<file path="src/rtl/vga_timing_gen.sv">
// Raster timing generator: free-running horizontal/vertical counters plus
// registered blank, sync, line_end, frame_start and frame counter outputs.
// Every output is computed from the next counter values, so all of them
// change on the same edge as DrawX/DrawY.
module vga_timing_gen #(
  parameter int H_VISIBLE = 640,
  parameter int H_FRONT   = 16,
  parameter int H_SYNC    = 96,
  parameter int H_BACK    = 48,
  parameter int V_VISIBLE = 480,
  parameter int V_FRONT   = 10,
  parameter int V_SYNC    = 2,
  parameter int V_BACK    = 33,
  parameter int FCNT_W    = 8
) (
  input  logic              vga_clk,
  input  logic              reset_n,
  output logic [9:0]        DrawX,
  output logic [9:0]        DrawY,
  output logic              blank,
  output logic              hs,
  output logic              vs,
  output logic              line_end,
  output logic              frame_start,
  output logic [FCNT_W-1:0] frame_count
);

  localparam int H_TOTAL = H_VISIBLE + H_FRONT + H_SYNC + H_BACK;
  localparam int V_TOTAL = V_VISIBLE + V_FRONT + V_SYNC + V_BACK;

  // Boundaries held at counter width so every compare is 10-bit vs 10-bit.
  localparam logic [9:0] H_LAST     = 10'(H_TOTAL - 1);
  localparam logic [9:0] V_LAST     = 10'(V_TOTAL - 1);
  localparam logic [9:0] H_VIS_END  = 10'(H_VISIBLE);
  localparam logic [9:0] V_VIS_END  = 10'(V_VISIBLE);
  localparam logic [9:0] HS_START   = 10'(H_VISIBLE + H_FRONT);
  localparam logic [9:0] HS_END     = 10'(H_VISIBLE + H_FRONT + H_SYNC);
  localparam logic [9:0] VS_START   = 10'(V_VISIBLE + V_FRONT);
  localparam logic [9:0] VS_END     = 10'(V_VISIBLE + V_FRONT + V_SYNC);

  logic [9:0]        r_hCount;
  logic [9:0]        r_vCount;
  logic              r_blank;
  logic              r_hs;
  logic              r_vs;
  logic              r_lineEnd;
  logic              r_frameStart;
  logic [FCNT_W-1:0] r_frameCount;

  logic [9:0]        w_hNext;
  logic [9:0]        w_vNext;
  logic              w_hWrap;
  logic              w_frameWrap;
  logic              w_blankNext;
  logic              w_hsNext;
  logic              w_vsNext;
  logic              w_lineEndNext;

  // Next counter values; anything at or past its last value returns to 0,
  // and only a genuine (H_LAST, V_LAST) wrap counts as a new frame.
  always_comb begin
    w_hWrap     = (r_hCount >= H_LAST);
    w_frameWrap = (r_hCount == H_LAST) && (r_vCount == V_LAST);
    w_hNext     = w_hWrap ? 10'd0 : r_hCount + 10'd1;
    w_vNext     = r_vCount;
    if (r_vCount > V_LAST) begin
      w_vNext = 10'd0;
    end else if (w_hWrap) begin
      w_vNext = (r_vCount == V_LAST) ? 10'd0 : r_vCount + 10'd1;
    end
  end

  // Decode the next position so the registered flags line up with it.
  always_comb begin
    w_blankNext   = (w_hNext < H_VIS_END) && (w_vNext < V_VIS_END);
    w_hsNext      = !((w_hNext >= HS_START) && (w_hNext < HS_END));
    w_vsNext      = !((w_vNext >= VS_START) && (w_vNext < VS_END));
    w_lineEndNext = (w_hNext == H_LAST);
  end

  // Counter and output registers, cleared asynchronously to the (0,0) state.
  always_ff @(posedge vga_clk or negedge reset_n) begin
    if (!reset_n) begin
      r_hCount     <= '0;
      r_vCount     <= '0;
      r_blank      <= 1'b1;
      r_hs         <= 1'b1;
      r_vs         <= 1'b1;
      r_lineEnd    <= 1'b0;
      r_frameStart <= 1'b0;
      r_frameCount <= '0;
    end else begin
      r_hCount     <= w_hNext;
      r_vCount     <= w_vNext;
      r_blank      <= w_blankNext;
      r_hs         <= w_hsNext;
      r_vs         <= w_vsNext;
      r_lineEnd    <= w_lineEndNext;
      r_frameStart <= w_frameWrap;
      if (w_frameWrap) begin
        r_frameCount <= r_frameCount + 1'b1;
      end
    end
  end

  assign DrawX       = r_hCount;
  assign DrawY       = r_vCount;
  assign blank       = r_blank;
  assign hs          = r_hs;
  assign vs          = r_vs;
  assign line_end    = r_lineEnd;
  assign frame_start = r_frameStart;
  assign frame_count = r_frameCount;

endmodule

</file>
<file path="config.mk">
export PLATFORM = ihp-sg13g2
export DESIGN_NAME = vga_timing_gen
export DESIGN_NICKNAME = d
export VERILOG_FILES = /design/src/rtl/vga_timing_gen.sv
export SDC_FILE = /design/constraint.sdc
export NUM_CORES = 1
export LEC_CHECK = 0
export BUFFER_PORTS_ARGS = -buffer_cell sg13g2_buf_2
export CAP_MARGIN = 20
export CORE_MARGIN = 20
export CORE_UTILIZATION = 55
export CTS_CLUSTER_SIZE = 7
export DETAILED_ROUTE_END_ITERATION = 16
export GPL_TIMING_DRIVEN = 0
export PLACE_DENSITY = 0.81
export RECOVER_POWER = 50
export SETUP_SLACK_MARGIN = 0.15
export SLEW_MARGIN = 20
export SYNTH_ARGS = -nofsm -noshare
export SYNTH_HDL_FRONTEND = slang
export SYNTH_SLANG_ARGS = --single-unit
export TNS_END_PERCENT = 5
</file>
<file path="constraint.sdc">
create_clock -name vga_clk -period 1.8 [get_ports vga_clk]
set_clock_uncertainty 0.2 [all_clocks]
set_input_delay 0.36 -clock vga_clk [delete_from_list [all_inputs] [get_ports vga_clk]]
set_output_delay 0.36 -clock vga_clk [all_outputs]
set_load 0.01 [all_outputs]
</file>
# Word level (Yosys, flattened, before mapping)
# Index checks and enable logic that the tools add are counted.
# Widths: inputs -> output; s select.
[totals]
out_inout_bits = 33
reg_bits = 33
wordCells = 32
[op_classes]
muxes = 4
n_eq_ne = 3
order_cmp = 8
n_addsub = 3
reduce_logical = 6
[ops]
columns = ["operator", "n"]
rows = [
  ["$mux 10", 4],
  ["$eq 10x10->1 const B", 3],
  ["$add 10x1->10 const B", 2],
  ["$ge 10x10->1 const B", 2],
  ["$lt 10x10->1 const B", 2],
  ["$lt 10x9->1 const B", 2],
  ["$ge 10x9->1 const B", 1],
  ["$gt 10x10->1 const B", 1],
  ["$add 8x1->8 const B", 1],
  ["$logic_and 1x1->1", 4],
  ["$logic_not 1->1", 2],
]

# Logic depth before layout (Yosys ltp)
# Gate-level depths: netlist of run 1.
[depth]
word_depth = 7
depth_mapped = 7

# Least setup slack after synthesis of run 1
# No wires, ideal clock.
[synth_path]
path_type = "reg-to-reg"
from = "reg r_hCount[0], in the netlist DrawX[0]"
to = "reg r_frameCount[7], in the netlist frame_count[7]"
t_arrival_ns = 1.078
path_buffers = 1
path_stages_with_launch = 7
path_slack_ns = 0.399
cell_sequence = "dfrbpq_1 and4_1 buf_8 nand4_1 nor4_2 nand3_1 xnor2_1"
[synth_between]
elab_chain_len = 2
[synth_lines]
columns = ["element", "line_no", "source"]
rows = [
  ["from (decl)", "41", "logic [9:0] r_hCount;"],
  ["from (signal assigned)", "93", "r_hCount <= w_hNext;"],
  ["$eq 10x10->1", "63", "w_frameWrap = (r_hCount == H_LAST) && (r_vCount == V_LAST);"],
  ["$logic_and 1x1->1", "63", ""],
  ["to (signal assigned)", "101", "r_frameCount <= r_frameCount + 1'b1;"],
  ["to (decl)", "48", "logic [FCNT_W-1:0] r_frameCount;"],
]
# No other way between the ends.
# A chain may end at the register's enable or synchronous reset.

# Worst setup path after layout of run 1
[layout_path]
from = "reg r_hCount[5], in the netlist DrawX[5]"
to = "reg r_vs, in the netlist vs"
[layout_between]
elab_chain_len = 6
elab_cells_between_ends = 7
[layout_lines]
columns = ["element", "line_no", "source"]
rows = [
  ["$ge 10x10->1 *", "62", "w_hWrap = (r_hCount >= H_LAST);"],
  ["$mux 10 *", "68", "end else if (w_hWrap) begin"],
  ["$mux 10 *", "66", "if (r_vCount > V_LAST) begin"],
  ["$ge 10x9->1 or $lt 10x9->1 (tied branches)", "77", "w_vsNext = !((w_vNext >= VS_START) && (w_vNext < VS_END));"],
  ["$logic_and 1x1->1 *", "77", ""],
  ["$logic_not 1->1 *", "77", ""],
  ["to (signal assigned)", "97", "r_vs <= w_vsNext;"],
  ["to (decl)", "45", "logic r_vs;"],
]
# Every way passes the cells marked *; elsewhere a longest branch is shown, timed or not.

==> results.yml, run 1 <==
setup_path:
  crit_chain: "buf_4 -> buf_2 -> or3_1 -> a22oi_1 -> buf_4 -> buf_4 -> nand2b_1 -> xnor2_1 -> and4_1"
  crit_top_cell: "buf_4"
  crit_fanout: 8
  required_ns: 1.69
  end_kind: "flop"
  crit_slowest_cell: "dfrbpq_1"
  r2r-start: "DrawX[5]"
  timing.rr.end: "vs"
  crit_type: "reg2reg"
  r2r_setup_slack_ns: 0.27
  slowest_delay_ns: 0.18
  worstRegToRegCells: 9
  cp.arrival_ns: 1.42
  worstSetupStartpointType: "flop"
finish:
  instances_no_fill: 224
  nFillCells: 241
  fin_nets: 221
  syn2layout_area_growth_pct: 17.7
  final_area_um2: 3530
  antenna_cells: 0
  drive_gt1_share_pct: 16.1
  final_util_pct: 70.6
  register_area_um2: 1620
  multiInputGateArea_um2: 1280
power_and_ir_drop:
  vdd_ir_drop_max_mv: 2.96
  p_seq_share_pct: 72.1
  intPower_w: 0.00118
  combinationalPowerShare_pct: 0.9
  p_clk_share_pct: 27.0
  power.density_nw_per_um2: 386
  p_sw_w: 0.000183
  power_leakage_nw: 109
  netSwitchingFraction_pct: 13.4
job:
  max_cap_viol_count: 0
placed_design:
  dp_cells: 207
  dp_hpwl_um: 4150
  place.gp.congestion: 0.509
  port_buffers: 34
  placed_area_um2: 3370
drt:
  routed_wl_um: 5290
  drt_iter0_markers: 87
  wl_per_cell_um: 23.6
  via_per_inst: 5.98
  drt_pass1_iterations: 4
  via_count: 1340
  ant_nets: 0
  drc_errors: 0
timing:
  period_needed_ns: 1.53
  finalHoldViolCount: 0
  fmax_mhz: 654
  drv_fanout: 0
  rsz0062_at_grt: "false"
  finalCritPeriodShare_pct: 84.9
  finalSetupTns_ns: 0
  max-slew-margin-rel_pct: 88.8
  slew_violations: 0
  whs_ns: 0.0977
  finalSetupViolCount: 0
  tightest_slew_ns: 0.280
global_routing:
  first_global_vias: 1383
  grt_overflow: 0
  antenna_found_initial: 0
  grt_pass1_wl_um: 8580
  grt_max_degree: 9
  grt_usage_pct: 6.07
synthesis:
  ys_seq_area_share_pct: 53.9
  yosys_warnings: 1
  ys_top_cells_by_area: "dfrbpq_1, xnor2_1, nor2_1"
  yosys.area.top_type: "dfrbpq_1"
  ys.flop_type: "dfrbpq_1"
  synth.cell_area_um2: 3000
  syn-instance-count: 164
  synth.ff_latch_count: 33
  synth_top_cell_area_share_pct: 53.9
  synth_most_common_cell: "dfrbpq_1"
  netlist_top_cells_count: "dfrbpq_1, nor2_1, xnor2_1"
  synth_cell_types: 29
  syn_area_per_cell_um2: 18.3
  synth_fp_nets: 166
floorplanning:
  die_h_um: 114
  coreArea_um2: 5000
  rows: 18
  dieArea_um2: 13000
  die_w_um: 114
  nWellTaps: 0
  top_level_ports: 35
  initial_core_util_pct: 60.0
cts:
  cts_hold_buf: 0
  cts_buffer_depth: 2
  cts_root_buf: "buf_4"
  path_clk_slew_ns: 0.04
  numCtsBuffers: 9
  clk_latency_ns: 0.21
  cts_tree: "done"
  clkSinkCount: 33
  htree_levels: 3
worst_hold_path:
  hp-start: "frame_count[7]"
  hold_path_depth: 1
  min_to: "frame_count[7]"
  hp-class: "reg2reg"
run_status:
  status: "finished clean"
[per-layer routing]
metal / up-vias / wire length, um / track usage (%)
Metal5: - / 0 / 0
Metal1: 702 / - / -
Metal3: 36 / 2320 / 9.06
Metal2: 602 / 2770 / 15.9
Metal4: 0 / 199 / 0.227
[registers in the layout, indices dropped and copies added (netlist names)]
name,flops
blank,1
line_end,1
frame_start,1
hs,1
vs,1
DrawX,10
DrawY,10
frame_count,8
[layout by cell type, fill, tap and decap left out, types with 6 or more instances in the layout]
master / count
dfrbpq_1: 33
buf_1: 25
nor2_1: 21
buf_2: 18
inv_1: 16
xnor2_1: 15
buf_4: 12
nand2_1: 10
nand3_1: 9
xor2_1: 7
and4_1: 6
nand2b_1: 6
nor4_1: 6
[power groups by stage]
stage	registers [W]	logic [W]	clock network, W
4_1_cts	0.000981	0.0000123	0.000377
2_1_floorplan	0.000993	0.0000000164	0
6_report	0.000981	0.0000116	0.000368
3_5_place_dp	0.000992	0.0000123	0
5_1_grt	0.000980	0.0000130	0.000409
3_3_place_gp	0.000992	0.00000932	0
[final cells by class]
cell class	count	share of cell area, %
Sequential cell	33	45.8
Multi-Input combinational cell	119	36.3
Clock inverter	7	1.08
Timing Repair Buffer	44	10.2
Inverter	9	1.39
Buffer	3	1.49
Clock buffer	9	3.70
[worst max-delay path by stage]
stage	from	end	cells after the start
6_report	DrawX[5]	vs	9
5_1_grt	DrawX[5]	vs	9
2_1_floorplan	DrawX[0]	frame_count[7]	6
3_3_place_gp	DrawX[0]	frame_count[7]	6
4_1_cts	DrawX[5]	vs	9
3_5_place_dp	DrawX[5]	vs	9
[through the flow]
stage / setup WS [ns] / power [W]
after floorplan: 0.399 / 0.000993
after global placement: 0.312 / 0.00100
after detailed placement: 0.0753 / 0.00100
after CTS: 0.193 / 0.00137
after global routing: 0.164 / 0.00140
final: 0.272 / 0.00136
[logic make-up (layout without fill, tap and decap cells)]
logic type | after synthesis | count (layout) | synth area share, %
compound gates | 10 | 10 | 3.39
flops | 33 | 33 | 53.9
buf+inv | 12 | 72 | 3.39
mux | 2 | 2 | 1.21
simple gates | 85 | 85 | 27.4
xor+xnor | 22 | 22 | 10.7
[worst max-delay path: cells and delay by family, from the launching register on]
| family | cells | cell delay (ns) |
|---|---|---|
| AO/OA/AOI/OAI | 1 | 0.09 |
| XOR/XNOR | 1 | 0.11 |
| buffers and inverters | 4 | 0.41 |
| flip-flops | 1 | 0.18 |
| AND/OR/NAND/NOR | 3 | 0.41 |
[timing repair]
item,in CTS,in global routing
pin swaps,1,0
cloned,0,0
setup buffers,1,0
endpoints found under the setup margin,7,5
gates resized for setup,1,3
No activity file was read; power rests on OpenSTA's default activity.
==> inputs of run 2 (changes only) <==
- clock period: 1.8 -> 1.5 ns (I/O delays scaled with it)
==> run 2 against run 1 <==
Against the previous run:
- sequential share of layout area decreased by 2.4 points
- sequential power up 20%
- first-iteration DRC count up 1.1%
- critical path depth decreased by 3
- die area is the same
- maximum frequency increased by 7.9%
- sequential cell count stayed put
- routed wire length increased by 9.1%
- design area rose by 6.2%
- utilization is 4.4 points higher
- final cell count is 7.1% higher
- critical path type unchanged
==> results.yml, run 2 (synthesized netlist as in run 1, its figures left out) <==
cts:
  htree_levels: 3
  clk_latency_ns: 0.22
  numCtsBuffers: 9
  cts_hold_buf: 0
  cts_buffer_depth: 2
  path_clk_slew_ns: 0.04
  clkSinkCount: 33
  cts_tree: "done"
  cts_root_buf: "buf_4"
finish:
  layout_common_cells: "buf_1, dfrbpq_1, nor2_1"
  syn2layout_area_growth_pct: 25.0
  fin_nets: 237
  drive_gt1_share_pct: 20.8
  antenna_cells: 0
  layout_commonest_cell: "buf_1"
  nFillCells: 233
timing:
  slew_violations: 0
  fmax_mhz: 706
  finalCritPeriodShare_pct: 94.5
  finalSetupTns_ns: 0
  period_needed_ns: 1.42
  worst_slack_ns: 0.0830
  finalHoldViolCount: 0
  rsz0062_at_grt: "true"
  whs_ns: 0.0857
  max-slew-margin-rel_pct: 90.1
  tightest_slew_ns: 0.248
  drv_fanout: 0
  finalSetupViolCount: 0
power_and_ir_drop:
  power.density_nw_per_um2: 438
  p_seq_share_pct: 71.9
  combinationalPowerShare_pct: 0.9
  netSwitchingFraction_pct: 13.7
  p_sw_w: 0.000226
  power_leakage_nw: 96.7
  intPower_w: 0.00141
  vdd_ir_drop_max_mv: 3.92
  p_clk_share_pct: 27.3
setup_path:
  timing.rr.end: "frame_count[6]"
  required_ns: 1.40
  end_kind: "flop"
  worstSetupStartpointType: "flop"
  crit_fanout: 6
  worstRegToRegCells: 6
  cp.arrival_ns: 1.31
  crit_type: "reg2reg"
  r2r-start: "DrawY[5]"
  r2r_setup_slack_ns: 0.08
drt:
  via_per_inst: 5.85
  via_count: 1403
  routed_wl_um: 5770
  drt_pass1_iterations: 4
  ant_nets: 0
  drc_errors: 0
  wl_per_cell_um: 24.0
  drt_iter0_markers: 88
floorplanning:
  coreArea_um2: 5000
  die_w_um: 114
  rows: 18
  die_h_um: 114
  top_level_ports: 35
  dieArea_um2: 13000
  initial_core_util_pct: 60.0
  nWellTaps: 0
global_routing:
  grt_max_degree: 9
  grt_usage_pct: 6.43
  grt_overflow: 0
  first_global_vias: 1396
  grt_pass1_wl_um: 8970
  antenna_found_initial: 0
worst_hold_path:
  min_to: "frame_count[7]"
  hp-class: "reg2reg"
  hold_path_depth: 1
  hp-start: "frame_count[7]"
placed_design:
  port_buffers: 34
  place.gp.congestion: 0.519
  dp_hpwl_um: 4260
  dp_slack_ns: -0.221
job:
  max_cap_viol_count: 0
run_status:
  status: "finished clean"
## run 2: cell count changes in the layout (fill, tap and decap cells not counted), moves of 2 or more
cell and delta:
buf_2 +2, buf_8 +2, buf_1 +11, dfrbpq_2 +6, dfrbpq_1 -6
## run 2: what timing repair did
action | in CTS | in global routing
setup endpoints to repair | 21 | 25
setup buffers | 13 | 4
gates resized for setup | 14 | 6
pin swaps | 9 | 8
## run 2: how the worst max path moves through the flow
| stage | from | to |
|---|---|---|
| 3_5_place_dp | DrawX[5] | vs |
| 6_report | DrawY[5] | frame_count[6] |
| 2_1_floorplan | DrawX[3] | frame_count[7] |
| 4_1_cts | DrawX[5] | vs |
| 3_3_place_gp | DrawX[0] | frame_count[7] |
| 5_1_grt | DrawX[6] | frame_count[3] |
## run 2: final cells by class
| type | count | area, um^2 | area share (%) |
|---|---|---|---|
| Sequential cell | 33 | 1630 | 43.4 |
| Clock buffer | 9 | 131 | 3.49 |
| Multi-Input combinational cell | 119 | 1300 | 34.7 |
| Timing Repair Buffer | 60 | 541 | 14.4 |
| Buffer | 3 | 61.7 | 1.65 |
| Clock inverter | 7 | 38.1 | 1.02 |
| Inverter | 9 | 49.0 | 1.31 |
## run 2: stage by stage
stage / cells / area [um^2] / utilization (%) / power (W)
after floorplan: 164 / 3000 / - / 0.00119
after global placement: 198 / 3310 / 66.2 / 0.00120
after detailed placement: 207 / 3370 / 67.5 / 0.00121
after CTS: 236 / 3710 / 74.3 / 0.00165
after global routing: 240 / 3750 / 75.0 / 0.00169
final: 240 / 3750 / 75.0 / 0.00164
## run 2: worst max-delay path, stage by stage (launching register included)
cell      delay, ns
dfrbpq_1       0.23
or2_1          0.14
or4_1          0.25
nor4_2         0.19
buf_1          0.12
nand2_1        0.07
xnor2_1        0.10
## run 2: power by group through the flow
stage / clock network, W / logic [W] / registers (W)
after floorplan: 0 / 0.0000000164 / 0.00119
after global placement: 0 / 0.0000112 / 0.00119
after detailed placement: 0 / 0.0000146 / 0.00119
after CTS: 0.000455 / 0.0000147 / 0.00118
after global routing: 0.000496 / 0.0000156 / 0.00118
final: 0.000447 / 0.0000143 / 0.00118
## run 2: per-layer routing
metal	global-route usage [%]	part of all wire, %	routed length (um)	vias up
Metal1	-	-	-	736
Metal2	17.6	57	3270	627
Metal3	9.06	40	2320	40
Metal4	0.189	3.0	173	0
Metal5	0	0	0	-
